### src/rtl/m12_tdm_demux.sv
`default_nettype none
// ============================================================================
// Module   : m12_tdm_demux
// Brief    : Registered 1:2 TDM demultiplexer with frame alignment tracking,
//            framing-error strobe and completed-frame counter. Optional WAIT1
//            stall timeout enabled by defining M12_DEMUX_TIMEOUT_EN.
// Revision : 1.0
// ============================================================================
module m12_tdm_demux #(
    parameter int WIDTH   = 1,
    parameter int TIMEOUT = 16
) (
    input  logic             clk,
    input  logic             rst_n,
    input  logic             in_valid,
    input  logic             in_sync,
    input  logic [WIDTH-1:0] in_data,
    output logic [WIDTH-1:0] out0,
    output logic [WIDTH-1:0] out1,
    output logic             out_valid,
    output logic             sel,
    output logic             sync_err,
    output logic [7:0]       frame_cnt
);

    typedef enum logic [1:0] {
        HUNT  = 2'd0,
        WAIT1 = 2'd1,
        WAIT0 = 2'd2
    } state_t;

    state_t           state;
    logic [WIDTH-1:0] hold0;

    if (TIMEOUT < 2) begin : g_bad_timeout
        $error("m12_tdm_demux: TIMEOUT must be at least 2");
    end

`ifdef M12_DEMUX_TIMEOUT_EN
    localparam int CW = $clog2(TIMEOUT + 1);

    logic [CW-1:0] stall_cnt;
    logic          stall_hit;

    // Fires on the idle cycle that brings the consecutive-stall count to TIMEOUT
    assign stall_hit = (stall_cnt == CW'(TIMEOUT - 1));

    always_ff @(posedge clk or negedge rst_n) begin
        if (!rst_n) begin
            stall_cnt <= '0;
        end else if (in_valid || (state != WAIT1) || stall_hit) begin
            stall_cnt <= '0;
        end else begin
            stall_cnt <= stall_cnt + CW'(1);
        end
    end
`endif

    always_ff @(posedge clk or negedge rst_n) begin
        if (!rst_n) begin
            state     <= HUNT;
            hold0     <= '0;
            out0      <= '0;
            out1      <= '0;
            out_valid <= 1'b0;
            sel       <= 1'b0;
            sync_err  <= 1'b0;
            frame_cnt <= 8'd0;
        end else begin
            out_valid <= 1'b0;
            sync_err  <= 1'b0;
            if (in_valid) begin
                case (state)
                    HUNT: begin
                        if (in_sync) begin
                            hold0 <= in_data;
                            state <= WAIT1;
                            sel   <= 1'b1;
                        end
                    end
                    WAIT1: begin
                        if (in_sync) begin
                            // A fresh slot 0 restarts the frame in place
                            sync_err <= 1'b1;
                            hold0    <= in_data;
                        end else begin
                            out0      <= hold0;
                            out1      <= in_data;
                            out_valid <= 1'b1;
                            frame_cnt <= frame_cnt + 8'd1;
                            state     <= WAIT0;
                            sel       <= 1'b0;
                        end
                    end
                    WAIT0: begin
                        if (in_sync) begin
                            hold0 <= in_data;
                            state <= WAIT1;
                            sel   <= 1'b1;
                        end else begin
                            sync_err <= 1'b1;
                            state    <= HUNT;
                        end
                    end
                    default: begin
                        state <= HUNT;
                        sel   <= 1'b0;
                    end
                endcase
            end
`ifdef M12_DEMUX_TIMEOUT_EN
            else if ((state == WAIT1) && stall_hit) begin
                sync_err <= 1'b1;
                state    <= HUNT;
                sel      <= 1'b0;
            end
`endif
        end
    end

endmodule
`default_nettype wire

### config.mk
export PLATFORM = asap7
export DESIGN_NAME = m12_tdm_demux
export DESIGN_NICKNAME = d
export VERILOG_FILES = /design/src/rtl/m12_tdm_demux.sv
export SDC_FILE = /design/constraint.sdc
export NUM_CORES = 1
export LEC_CHECK = 0
export BUFFER_PORTS_ARGS = -buffer_cell BUFx4_ASAP7_75t_R
export CORE_UTILIZATION = 30
export CORNER = BC
export CTS_CLUSTER_SIZE = 10
export DETAILED_ROUTE_END_ITERATION = 6
export PLACE_DENSITY_LB_ADDON = 0.1
export SLEW_MARGIN = 20
export SYNTH_ARGS = -nofsm -noshare
export SYNTH_HDL_FRONTEND = slang
export SYNTH_SLANG_ARGS = --single-unit
### constraint.sdc
# times in ps, capacitances in fF
create_clock -name clk -period 156 [get_ports clk]
set_input_delay 23.4 -clock clk [delete_from_list [all_inputs] [get_ports clk]]
set_output_delay 23.4 -clock clk [all_outputs]
set_load 2 [all_outputs]
### asap7_excerpts/config.mk
# Excerpt of asap7/config.mk
# The design's config.mk overrides what is set with ?=.
export DONT_USE_CELLS          = *x1p*_ASAP7* *xp*_ASAP7*
export DONT_USE_CELLS          += SDF* ICG*
export IO_PLACER_H             ?= M4
export IO_PLACER_V             ?= M5
export MIN_ROUTING_LAYER       ?= M2
export MIN_CLK_ROUTING_LAYER   ?= M4
export MAX_ROUTING_LAYER       ?= M7
### asap7_excerpts/tech.lef
# Excerpt of asap7/lef/asap7_tech_1x_201209.lef
LAYER M1
  TYPE ROUTING ;
  DIRECTION VERTICAL ;
  PITCH 0.036 ;
  WIDTH 0.018 ;
END M1
LAYER M2
  TYPE ROUTING ;
  DIRECTION HORIZONTAL ;
  WIDTH 0.018 ;
  PITCH 0.045 0.036 ;
END M2
LAYER M3
  TYPE ROUTING ;
  DIRECTION VERTICAL ;
  PITCH 0.036 ;
  WIDTH 0.018 ;
END M3
LAYER M4
  TYPE ROUTING ;
  DIRECTION HORIZONTAL ;
  PITCH 0.048 ;
  WIDTH 0.024 ;
END M4
LAYER M5
  TYPE ROUTING ;
  DIRECTION VERTICAL ;
  PITCH 0.048 ;
  WIDTH 0.024 ;
END M5
LAYER M6
  TYPE ROUTING ;
  DIRECTION HORIZONTAL ;
  PITCH 0.064 ;
  WIDTH 0.032 ;
END M6
LAYER M7
  TYPE ROUTING ;
  DIRECTION VERTICAL ;
  PITCH 0.064 ;
  WIDTH 0.032 ;
  TYPE ROUTING ;
  DIRECTION VERTICAL ;
END M7
# Excerpt of asap7/lef/asap7sc7p5t_28_R_1x_220121a.lef
SITE asap7sc7p5t
  CLASS CORE ;
  SIZE 0.054 BY 0.270 ;
END asap7sc7p5t
### asap7_excerpts/setRC.tcl
# Excerpt of asap7/setRC.tcl
# kohm/um and fF/um, for estimates until the routed wires are extracted.
set_layer_rc -layer M2 -resistance 4.62311E-02 -capacitance 1.84542E-01
set_layer_rc -layer M3 -resistance 3.63251E-02 -capacitance 1.53955E-01
set_layer_rc -layer M4 -resistance 2.03083E-02 -capacitance 1.89434E-01
set_layer_rc -layer M5 -resistance 1.93005E-02 -capacitance 1.71593E-01
set_layer_rc -layer M6 -resistance 1.18619E-02 -capacitance 1.76146E-01
set_layer_rc -layer M7 -resistance 1.25311E-02 -capacitance 1.47030E-01
set_wire_rc -signal -resistance 3.23151E-02 -capacitance 1.73323E-01
set_wire_rc -clock -resistance 5.13971E-02 -capacitance 1.44549E-01
### asap7_excerpts/cells.lib
/* An excerpt, not the whole library; the values are those that the flow read. It holds, for a
   selection of cell families, the type with the most instances after synthesis (run 1). It also
   covers part of the worst setup path after layout (run 1). Some of that path's arcs have their
   delay table, in full. All files have the units and conditions of the first. Other cells,
   attributes and tables are omitted. */
/* asap7/lib/NLDM/asap7sc7p5t_AO_RVT_FF_nldm_211120.lib.gz */
library (asap7sc7p5t_AO_RVT_FF_nldm_211120) {
  delay_model : table_lookup;
  capacitive_load_unit (1,ff);
  leakage_power_unit : "1pW";
  time_unit : "1ps";
  voltage_unit : "1V";
  input_threshold_pct_fall : 50;
  input_threshold_pct_rise : 50;
  nom_temperature : 0;
  nom_voltage : 0.77;
  output_threshold_pct_fall : 50;
  output_threshold_pct_rise : 50;
  slew_lower_threshold_pct_fall : 10;
  slew_lower_threshold_pct_rise : 10;
  slew_upper_threshold_pct_fall : 90;
  slew_upper_threshold_pct_rise : 90;
  operating_conditions (PVT_0P77V_0C) {
    process : 1;
    temperature : 0;
    voltage : 0.77;
  }
  cell (AO21x1_ASAP7_75t_R) {
    area : 0.08748;
    leakage_power () {
      value : 82.0151;
    }
    pin (Y) {
      direction : output;
      function : "(A1 * A2) + (B)";
    }
    pin (A1) {
      direction : input;
      capacitance : 0.620008;
      rise_capacitance : 0.620008;
      fall_capacitance : 0.611597;
    }
    pin (A2) {
      direction : input;
      capacitance : 0.634173;
      rise_capacitance : 0.634173;
      fall_capacitance : 0.634001;
    }
    pin (B) {
      direction : input;
      capacitance : 0.634463;
      rise_capacitance : 0.626818;
      fall_capacitance : 0.634463;
    }
  }
}
/* asap7/lib/NLDM/asap7sc7p5t_INVBUF_RVT_FF_nldm_220122.lib.gz */
library (asap7sc7p5t_INVBUF_RVT_FF_nldm_211120) {
  lu_table_template (delay_template_7x7_x1) {
    variable_1 : input_net_transition;
    variable_2 : total_output_net_capacitance;
  }
  cell (INVx1_ASAP7_75t_R) {
    area : 0.04374;
    leakage_power () {
      value : 32.6162;
    }
    pin (Y) {
      direction : output;
      function : "!A";
      timing () {
        related_pin : "A";
        timing_sense : negative_unate;
        timing_type : combinational;
        cell_fall (delay_template_7x7_x1) {
          index_1 ("5, 10, 20, 40, 80, 160, 320");
          index_2 ("0.72, 1.44, 2.88, 5.76, 11.52, 23.04, 46.08");
          values ( \
            "4.69356, 6.37879, 9.72935, 16.3992, 29.7051, 56.2699, 109.458", \
            "5.91043, 7.93671, 11.3697, 17.9746, 31.2557, 57.8164, 110.967", \
            "7.4414, 10.1602, 14.3589, 21.2492, 34.4354, 61.0358, 114.182", \
            "9.35102, 13.0167, 18.6943, 27.2499, 40.9069, 67.4718, 120.526", \
            "11.6061, 16.525, 24.021, 35.6269, 53.035, 80.1167, 133.667", \
            "14.0438, 20.6049, 30.6629, 45.8437, 69.4384, 104.651, 159.314", \
            "15.9662, 24.7547, 38.2493, 58.9832, 90.5531, 137.12, 207.424" \
          );
        }
      }
    }
    pin (A) {
      direction : input;
      capacitance : 0.683716;
      rise_capacitance : 0.683678;
      fall_capacitance : 0.683716;
    }
  }
}
/* asap7/lib/NLDM/asap7sc7p5t_SEQ_RVT_FF_nldm_220123.lib */
library (asap7sc7p5t_SEQ_RVT_FF_nldm_220123) {
  lu_table_template (delay_template_7x7) {
    variable_1 : input_net_transition;
    variable_2 : total_output_net_capacitance;
  }
  cell (DFFASRHQNx1_ASAP7_75t_R) {
    area : 0.37908;
    leakage_power () {
      value : 190.671;
    }
    pin (QN) {
      direction : output;
      function : "IQN";
      timing () {
        related_pin : "CLK";
        timing_sense : non_unate;
        timing_type : rising_edge;
        cell_rise (delay_template_7x7) {
          index_1 ("5, 10, 20, 40, 80, 160, 320");
          index_2 ("0.72, 1.44, 2.88, 5.76, 11.52, 23.04, 46.08");
          values ( \
            "36.9439, 40.4758, 46.3054, 55.9834, 72.4464, 103.23, 163.707", \
            "38.459, 42.001, 47.8334, 57.5094, 74.0094, 104.727, 165.441", \
            "41.1668, 44.7092, 50.5411, 60.2201, 76.7139, 107.432, 168.159", \
            "45.1073, 48.6359, 54.4694, 64.1477, 80.6348, 111.372, 172.001", \
            "50.24, 53.786, 59.6159, 69.2883, 85.7843, 116.456, 177.253", \
            "56.9003, 60.432, 66.263, 75.9417, 92.3965, 123.158, 183.723", \
            "64.9872, 68.507, 74.3301, 83.9773, 100.474, 131.281, 191.669" \
          );
        }
      }
    }
    pin (CLK) {
      direction : input;
      capacitance : 0.503152;
      rise_capacitance : 0.503152;
      fall_capacitance : 0.502958;
    }
    pin (D) {
      direction : input;
      capacitance : 0.623429;
      rise_capacitance : 0.623429;
      fall_capacitance : 0.620511;
    }
    pin (RESETN) {
      direction : input;
      capacitance : 0.802909;
      rise_capacitance : 0.802909;
      fall_capacitance : 0.800303;
    }
    pin (SETN) {
      direction : input;
      capacitance : 1.16446;
      rise_capacitance : 1.16211;
      fall_capacitance : 1.16446;
    }
    ff (IQN,IQNN) {
      clear : "!SETN";
      clocked_on : "CLK";
      next_state : "!D";
      preset : "!RESETN";
    }
  }
}
The excerpt's cells in the synthesized netlist (run 1)
- cells by type (cell ; number ; total area (um^2)):
    DFFASRHQNx1 ; 16 ; 6.065
    INVx1 ; 16 ; 0.700
    AO21x1 ; 6 ; 0.525
    other types (15) ; 30 ; 3.441
    all cells ; 68 ; 10.731

Cell delays on the worst setup path of the routed design (run 1)
Loads are pin plus wire capacitance. Wire resistance can move a delay away from a plain table lookup.
- path kind: flip-flop to flip-flop
- clock arrival at the launching flip-flop: 31.8 ps
- arc by arc (cell ; timing arc ; edges ; wire delay to the input (ps) ; input slew (ps) ; output load (fF) ; cell delay (ps) ; output arrival (ps)):
    DFFASRHQNx1 ; CLK->QN ; rise->rise ; 0.0 ; 21.1 ; 1.46 ; 45.0 ; 76.8
    INVx1 ; A->Y ; rise->fall ; 0.1 ; 18.4 ; 1.93 ; 11.2 ; 88.0
    OR5x1 ; C->Y ; fall->fall ; 0.1 ; 14.2 ; 3.52 ; 41.5 ; 129.6
    OR5x1 ; B->Y ; fall->fall ; 0.4 ; 26.7 ; 1.79 ; 36.4 ; 166.3
    XNOR2x1 ; B->Y ; fall->rise ; 0.1 ; 17.5 ; 0.66 ; 9.9 ; 176.3
- data arrival time: 176.4 ps
- required time: 175.0 ps
- slack: -1.4 ps

==> impl_metrics.yaml, run 1 <==
pwr:
  power.density_nw_per_um2: 35000
  swShare: 0.321
  p_int_uw: 371
  p_total_uw: 547
  seqPwrFrac: 0.381
  power_switching_uw: 176
  p_leak_uw: 0.00766
  peakVddDrop_mv: 5.45
  pwr-share-clk: 0.191
  comb_power_share: 0.428
cells_and_area:
  layout.nets: 120
  area_delta_synth_final_pct: 45.4
  drive_above_1_share: 0.404
  regArea_sq_um: 6.07
  fillers: 181
  postLayoutCoreUtil: 0.463
  num_antenna_cells: 0
  multi_input_area_sq_um: 3.83
drt:
  routed_wl_microns: 181
  route.detailed.drc: 0
  wire_per_inst_microns: 1.16
  drtIter0Drc: 14
  antenna_left: 0
  drtPass1Iterations: 2
  via_per_inst: 4.64
  vias: 724
job:
  cap_violations: 0
critical_path:
  crit_chain: "INVx1 -> OR5x1 -> OR5x1 -> XNOR2x1"
  crit_required_ps: 175
  cp_slowest_cell: "DFFASRHQNx1"
  critical_path.most_common_cell: "OR5x1"
  path_max_fanout: 5
  start_kind: "register"
  critPathBufInv: 1
  endpoint_kind: "register"
  critical_path.top_delay_family: "simple AND/OR/NAND/NOR gates"
  worst_r2r_startpoint: "state[1]"
  criticalPathCategory: "reg2reg"
  startpoint: "state[1]"
  cp_slowest_stage_delay_ps: 45
  arrival_ps: 176
floorplan:
  die_w_microns: 7.98
  start_util: 0.319
  chipHeight_microns: 7.98
  io_pins: 18
  coreArea_sq_um: 33.7
  dieArea_sq_um: 63.7
  rows: 21
clock_tree:
  ctsResizeCount: 0
  root_buffer: "BUFx2"
  cts-htree-levels: 1
  clk_pin_slew_ps: 21
  cts_tree: "built"
  numCtsBuffers: 3
  clk_latency_ps: 32
  clock_path_buffers: 2
  postCtsSetupBuffers: 0
  clkSinkCount: 16
placement:
  place_congestion: 0.458
  dp_hpwl_microns: 149
  io_buffer_count: 17
  pre_cts_ws_ps: -0.843
logic_synthesis:
  synthArstFlopShare: 1.00
  ys_ff_latch: 16
  synth_top_cell_by_area: "DFFASRHQNx1"
  syn_inst: 68
  ys_types: 18
  synth_comb_area_leader: "simple AND/OR/NAND/NOR gates"
  synth_area_leaders: "DFFASRHQNx1 57%, INVx1 6.5%, XNOR2x2 6.0%"
  yosysWarnings: 1
  synth_area_per_cell_sq_um: 0.158
  synthSimpleGateAreaFrac: 0.147
  ys_seq_area_frac: 0.565
  yosys-top-cells-count: "16 x DFFASRHQNx1, 16 x INVx1, 6 x AO21x1"
  synthFlopType: "DFFASRHQNx1"
  synth_fa_ha_area_frac: 0
  synth_area_sq_um: 10.7
  synth-xor-area-share: 0.109
  synth_top_area_frac: 0.565
  synth_compound_area_frac: 0.102
worst_hold_path:
  hp-class: "in2async"
outcome:
  violations: "setup timing"
  status: "complete, but fails checks"
global_route:
  grt_max_degree: 17
  grt_overflow: 0
  grt_pass1_wl_microns: 300
  grtUsageTotal: 0.0371
  grt_pass1_vias: 702
timing:
  rsz0062_at_grt: "true"
  finalCriticalPeriod_ps: 157
  slew_viol_final: 0
  timing.hold.ws_ps: 3.61
  setup_violations: 2
  slew_headroom: 0.901
  fin_skew_ps: 2.13
  clock.fmax_mhz: 6350
  period_share: 1.01
  tightestPinTransition_ps: 31.6
  fin_ws_ps: -1.42
  hold_violations: 0
## state kept, by name (all words and copies together) (netlist names)
register / count
state: 2
out_valid: 1
frame_cnt: 8
out0: 1
out1: 1
hold0: 1
sel: 1
sync_err: 1
## placed cells by master, fill, tap and decap left out, types with 4 or more instances in the layout
| cell type | n |
|---|---|
| BUFx4 | 17 |
| XNOR2x2 | 4 |
| DFFASRHQNx1 | 16 |
| BUFx3 | 9 |
| AO21x1 | 6 |
| BUFx2 | 4 |
| TIEHIx1 | 16 |
| INVx1 | 16 |
## power groups by stage
stage,Combinational (uW),Clock [uW],Sequential [uW]
after floorplan,125,0,220
after global placement,235,0,213
after detailed placement,236,0,213
after CTS,237,107,208
after global routing,244,111,210
final,234,104,208
## repair_timing
action | CTS | global route
hold endpoints to repair | 16 | 0
setup endpoints to repair | 4 | 4
pin swaps | 3 | 1
hold buffers | 1 | 0
## routing by layer
metal / wire length [microns] / part of all wire / GRT usage
M4: 8 / 0.044 / 0.0127
M6: 0 / 0 / 0
M3: 83 / 0.46 / 0.0697
M7: 0 / 0 / 0
M5: 8 / 0.044 / 0.0186
M2: 80 / 0.44 / 0.0818
## area by class of cell
type                    count  area share
clock buffers               4      0.0252
inverters                  17      0.0505
multi-input cells          34       0.246
flip-flops and latches     16       0.389
well taps                  42      0.0785
tie cells                  16      0.0449
repair buffers             27       0.166
## metrics by stage
| stage | setup TNS (ps) | std cells | instance area [sq um] |
|---|---|---|---|
| after floorplan | -21.4 | 83 | 11.4 |
| after detailed placement | -0.843 | 151 | 15.1 |
| after global routing | -15.3 | 156 | 15.6 |
| final | -2.24 | 156 | 15.6 |
| after global placement | 0 | 151 | 15.1 |
| after CTS | -6.94 | 156 | 15.6 |
## worst reg2reg max path: stages, from the launching register on
cell and delay [ps]:
DFFASRHQNx1 45, INVx1 11, OR5x1 42, OR5x1 37
XNOR2x1 10
## cell families after synthesis
group	after synthesis
other	1
xor gates and xnor gates	7
buffers and inverters	17
AOI/OAI and AO/OA	11
and+or+nand+nor	16
DFF	16
## path summary, 6_finish.rpt
path,endpoint,slack [ps],cells past startpoint
worst max-delay path,frame_cnt[6],-1,4
worst min-delay path,frame_cnt[3],4,2
worst max register to register,frame_cnt[6],-1,4
worst min register to register,out0,41,1
max in group asynchronous,sel,141,2
min in group clk,out1,8,2
(Power assumes the default switching activity.)
==> run 2, diff against run 1 <==
--- a/config.mk
+++ b/config.mk
@@ -6,11 +6,12 @@
 export NUM_CORES = 1
 export LEC_CHECK = 0
 export BUFFER_PORTS_ARGS = -buffer_cell BUFx4_ASAP7_75t_R
+export CORE_ASPECT_RATIO = 1.2
 export CORE_UTILIZATION = 30
 export CORNER = BC
 export CTS_CLUSTER_SIZE = 10
 export DETAILED_ROUTE_END_ITERATION = 6
-export PLACE_DENSITY_LB_ADDON = 0.1
+export PLACE_DENSITY_LB_ADDON = 0.12
 export SLEW_MARGIN = 20
 export SYNTH_ARGS = -nofsm -noshare
 export SYNTH_HDL_FRONTEND = slang
==> constraint.sdc (replaced) <==
# times in ps, capacitances in fF
create_clock -name clk -period 140 [get_ports clk]
set_input_delay 21 -clock clk [delete_from_list [all_inputs] [get_ports clk]]
set_output_delay 21 -clock clk [all_outputs]
set_load 2 [all_outputs]
==> run 2 against run 1 <==
Against the previous run:
- the flow still finishes with violations (setup timing)
- die area grew 0.16%
- critical path depth is the same
- sequential power grew 11%
- clock-buffer cell count shrank 1
- first-iteration DRC count shrank 43%
- utilization grew 3.4 points
- worst setup slack lost 14 ps
- non-clock buffer count grew 8
- register-to-register slack lost 14 ps
- largest cell class unchanged
==> impl_metrics.yaml, run 2 (synthesis results as in run 1) <==
cells_and_area:
  postLayoutCoreUtil: 0.497
  largest_reg_flops: 8
  fillers: 199
  reg.largest.list: "frame_cnt: 8 flops, state: 2 flops"
  layout.nets: 128
  drive_above_1_share: 0.471
  area_delta_synth_final_pct: 55.4
  regMostFlops: "frame_cnt"
  fin_cells: 167
  num_antenna_cells: 0
  layout_common_cells: "16 x DFFASRHQNx1, 16 x TIEHIx1, 15 x BUFx3"
floorplan:
  chipHeight_microns: 8.55
  dieArea_sq_um: 63.8
  die_w_microns: 7.46
  coreArea_sq_um: 33.5
  start_util: 0.320
  rows: 23
  io_pins: 18
pwr:
  seqPwrFrac: 0.360
  p_total_uw: 640
  pwr-share-clk: 0.124
  peakVddDrop_mv: 12.6
  p_int_uw: 429
  power.density_nw_per_um2: 38300
  comb_power_share: 0.517
  power_switching_uw: 211
  p_leak_uw: 0.00878
  swShare: 0.330
drt:
  vias: 772
  antenna_left: 0
  drtPass1Iterations: 2
  routed_wl_microns: 196
  route.detailed.drc: 0
  drtIter0Drc: 8
  wire_per_inst_microns: 1.17
  via_per_inst: 4.62
placement:
  io_buffer_count: 17
  place_congestion: 0.470
  placed_cells: 158
  dp_hpwl_microns: 155
  pre_cts_ws_ps: -15.4
timing:
  slew_headroom: 0.897
  period_share: 1.11
  slew_viol_final: 0
  clock.fmax_mhz: 6450
  fin_skew_ps: 2.39
  setup_violations: 12
  finalCriticalPeriod_ps: 155
  fin_ws_ps: -15.1
  hold_violations: 0
  rsz0062_at_grt: "true"
  tightestPinTransition_ps: 33.1
critical_path:
  startpoint: "state[1]"
  arrival_ps: 176
  start_kind: "register"
  crit_required_ps: 161
  endpoint_kind: "register"
  worst_r2r_startpoint: "state[1]"
  path_max_fanout: 3
  criticalPathCategory: "reg2reg"
clock_tree:
  clock_path_buffers: 2
  cts_tree: "built"
  clkSinkCount: 16
  numCtsBuffers: 3
  root_buffer: "BUFx2"
  clk_latency_ps: 32
  cts-htree-levels: 1
  clk_pin_slew_ps: 19
global_route:
  m4_usage: 0.0183
  grt_pass1_vias: 761
  grt_pass1_wl_microns: 327
  busiest_layer: "M2"
  grt_util_m2: 0.0838
  m3_usage: 0.0754
  grt_overflow: 0
  grt_max_degree: 17
  grtUsageTotal: 0.0400
outcome:
  status: "complete, but fails checks"
  violations: "setup timing"
job:
  cap_violations: 0
worst_hold_path:
  hp-class: "in2async"
[run 2: cell types whose count changed in the layout (fill, tap and decap cells not counted), sizes merged]
| cell | delta |
|---|---|
| BUF | +7 |
[run 2: final timing paths]
path                                      to  slack, ps  depth (start not counted)
worst max-delay path            frame_cnt[7]        -15                          4
worst min-delay path                    out1        0.9                          2
worst max register to register  frame_cnt[7]        -15                          4
worst min register to register          out0         41                          1
max in group asynchronous                sel        125                          2
min in group clk                        out1          6                          2
[run 2: worst max-delay path: stages (launching register included)]
cell and delay [ps]:
DFFASRHQNx1 45, INVx1 11, OR4x2 34, OR5x1 33, XNOR2x2 21
[run 2: per-stage QoR]
step	setup TNS (ps)	hold slack, ps	area (sq um)
after floorplan	-96.0	4.10	11.4
after detailed placement	-73.5	30.5	15.5
after CTS	-84.7	1.40	16.0
after global routing	-166	0.934	16.7
final	-122	0.869	16.7
after global placement	-55.3	30.5	15.5
[run 2: final cells by class]
class	instances	area, sq um	area share
flip-flops and latches	16	6.07	0.364
multi-input cells	34	3.95	0.237
repair buffers	35	3.51	0.211
well taps	46	1.34	0.0804
inverters	17	0.889	0.0533
tie cells	16	0.700	0.0420
clock buffers	3	0.219	0.0131
[run 2: layer usage]
layer | vias up | wire length [microns]
M5 | 0 | 8
M6 | 0 | 0
M4 | 11 | 13
M1 | 301 | -
M2 | 425 | 76
M7 | - | 0
M3 | 35 | 97
[run 2: timing repair]
item | in CTS | in global routing
setup buffers | 2 | 4
endpoints found under the setup margin | 15 | 15
pin swaps | 4 | 4
hold buffers | 1 | 0
hold endpoints to repair | 16 | 0
resized for setup | 7 | 10
[run 2: power by group through the flow]
stage / registers [uW] / clock network, uW / logic [uW]
finish: 230 / 79.0 / 331
global route: 233 / 85.5 / 343
CTS: 230 / 81.4 / 296
detailed placement: 233 / 0 / 283
global placement: 232 / 0 / 282
floorplan: 245 / 0 / 140
==> run 3, diff against run 2 <==
--- a/config.mk
+++ b/config.mk
@@ -11,6 +11,7 @@
 export CORNER = BC
 export CTS_CLUSTER_SIZE = 10
 export DETAILED_ROUTE_END_ITERATION = 6
+export MAX_ROUTING_LAYER = M5
 export PLACE_DENSITY_LB_ADDON = 0.12
 export SLEW_MARGIN = 20
 export SYNTH_ARGS = -nofsm -noshare
==> run 3 against run 2 <==
Against the previous run:
- the flow still finishes with violations (setup timing)
- first-iteration DRC count is 63% higher
- via count decreased by 1.3%
- maximum frequency grew 0.58%
- global-route usage is 1.3 points higher
- sequential share of layout area increased by 0.096 points
- die area unchanged
- clock power increased by 46%
- hold slack lost 0.12 ps
- clock skew fell by 0.39 ps
- utilization shrank 0.13 points
- wire length rose by 1.0%
- sequential cell count stayed put
==> impl_metrics.yaml, run 3 (synthesis results as in run 1) <==
outcome:
  violations: "setup timing"
  status: "complete, but fails checks"
global_route:
  grt_pass1_wl_microns: 331
  grt_overflow: 0
  grtUsageTotal: 0.0526
  grt_max_degree: 17
  grt_pass1_vias: 778
critical_path:
  start_kind: "register"
  arrival_ps: 173
  critical_path.most_common_cell: "OR5x1"
  criticalPathCategory: "reg2reg"
  endpoint_kind: "register"
  cp_slowest_cell: "DFFASRHQNx1"
  path_max_fanout: 4
  cp_slowest_stage_delay_ps: 45
  crit_required_ps: 159
  crit_chain: "INVx1 -> OR5x1 -> OR5x1 -> XNOR2x1"
timing:
  slew_viol_final: 0
  setup_violations: 11
  finalCriticalPeriod_ps: 154
  setup-tns-final_ps: -79.6
  rsz0062_at_grt: "true"
  slew_headroom: 0.905
  period_share: 1.10
  hold_violations: 0
  clock.fmax_mhz: 6490
  tightestPinTransition_ps: 30.5
  fin_skew_ps: 2.00
  fin_ws_ps: -14.2
placement:
  io_buffer_count: 17
  dp_hpwl_microns: 157
  pre_cts_ws_ps: -15.0
  place_congestion: 0.516
cells_and_area:
  regArea_sq_um: 6.07
  regMostFlops: "frame_cnt"
  num_antenna_cells: 0
  multi_input_area_sq_um: 3.83
  fillers: 207
  area_delta_synth_final_pct: 55.0
  layout.nets: 128
  reg.largest.list: "frame_cnt: 8 flops, state: 2 flops"
  drive_above_1_share: 0.484
  layout_common_cells: "16 x DFFASRHQNx1, 16 x TIEHIx1, 16 x BUFx3"
  largest_reg_flops: 8
floorplan:
  dieArea_sq_um: 63.8
  coreArea_sq_um: 33.5
  io_pins: 18
  chipHeight_microns: 8.55
  die_w_microns: 7.46
  rows: 23
  start_util: 0.320
clock_tree:
  root_buffer: "BUFx2"
  clk_latency_ps: 32
  cts-htree-levels: 1
  numCtsBuffers: 3
  clkSinkCount: 16
  cts_tree: "built"
  clk_pin_slew_ps: 20
  clock_path_buffers: 2
pwr:
  p_leak_uw: 0.00843
  swShare: 0.321
  p_int_uw: 463
  comb_power_share: 0.498
  power.density_nw_per_um2: 41000
  power_switching_uw: 219
  pwr-share-clk: 0.168
  peakVddDrop_mv: 13.1
  seqPwrFrac: 0.334
drt:
  wl_m4_microns: 8
  vias: 762
  route.detailed.drc: 0
  via_per_inst: 4.54
  wl_m3_microns: 98
  antenna_left: 0
  wirelength_m2_microns: 80
  drtPass1Iterations: 2
  wire_per_inst_microns: 1.18
  drtIter0Drc: 13
  routed_wl_microns: 198
  routed.top_layer: "M5"
worst_hold_path:
  hp-class: "in2async"
job:
  cap_violations: 0
## run 3: cell count changes in the layout (fill, tap and decap cells not counted), moves of 2 or more
cell    before  now
AND2x2       1    3
AND2x4       2    0
BUFx4f       1    4
BUFx6f       4    1
## run 3: worst max-delay path, delay by kind of cell, from the launching register on
kind,cells,cell delay (ps)
AND/OR/NAND/NOR,2,75
flip-flops,1,45
buffers and inverters,1,11
XOR/XNOR,1,10
## run 3: metal layers
layer | up-vias | GRT usage
M1 | 302 | -
M2 | 420 | 0.0908
M3 | 25 | 0.0754
M4 | 15 | 0.0120
M5 | 0 | 0.0209
M6 | 0 | -
M7 | - | -
## run 3: worst paths after layout
path                           from           end  slack, ps  depth (start not counted)
max in group asynchronous     rst_n           sel        126                          2
setup / recovery           state[1]  frame_cnt[6]        -14                          4
setup reg to reg           state[1]  frame_cnt[6]        -14                          4
hold / removal                rst_n  frame_cnt[5]        0.7                          2
min in group clk            in_data         hold0          6                          2
hold reg to reg               hold0          out0         41                          1
## run 3: power by group through the flow
stage | clock network, uW | registers, uW | logic (uW)
4_1_cts | 117 | 228 | 322
2_1_floorplan | 0 | 245 | 140
6_report | 115 | 228 | 340
5_1_grt | 122 | 230 | 355
3_3_place_gp | 0 | 232 | 282
3_5_place_dp | 0 | 233 | 284
## run 3: layout make-up
cell class / instances / area share
sequential: 16 / 0.365
multi-input combinational: 34 / 0.230
timing repair buffer: 35 / 0.205
tap: 46 / 0.0806
inverter: 17 / 0.0535
tie: 16 / 0.0421
clock buffer: 4 / 0.0237
## run 3: metrics by stage
stage	area, sq um	util	power (uW)	cells	hold slack (ps)
after global routing	16.6	0.496	707	168	0.905
after detailed placement	15.5	0.463	517	158	30.4
after global placement	15.5	0.463	515	158	30.5
final	16.6	0.496	682	168	0.748
after CTS	16.4	0.490	668	167	0.769
after floorplan	11.4	-	384	83	4.10
## run 3: timing repair
| item | 4_1_cts | 5_1_grt |
|---|---|---|
| setup buffers | 4 | 1 |
| gates resized for setup | 7 | 6 |
| endpoints found under the hold margin | 16 | 0 |
| hold buffers | 1 | 0 |
| pin swaps | 3 | 5 |
| setup endpoints to repair | 16 | 15 |
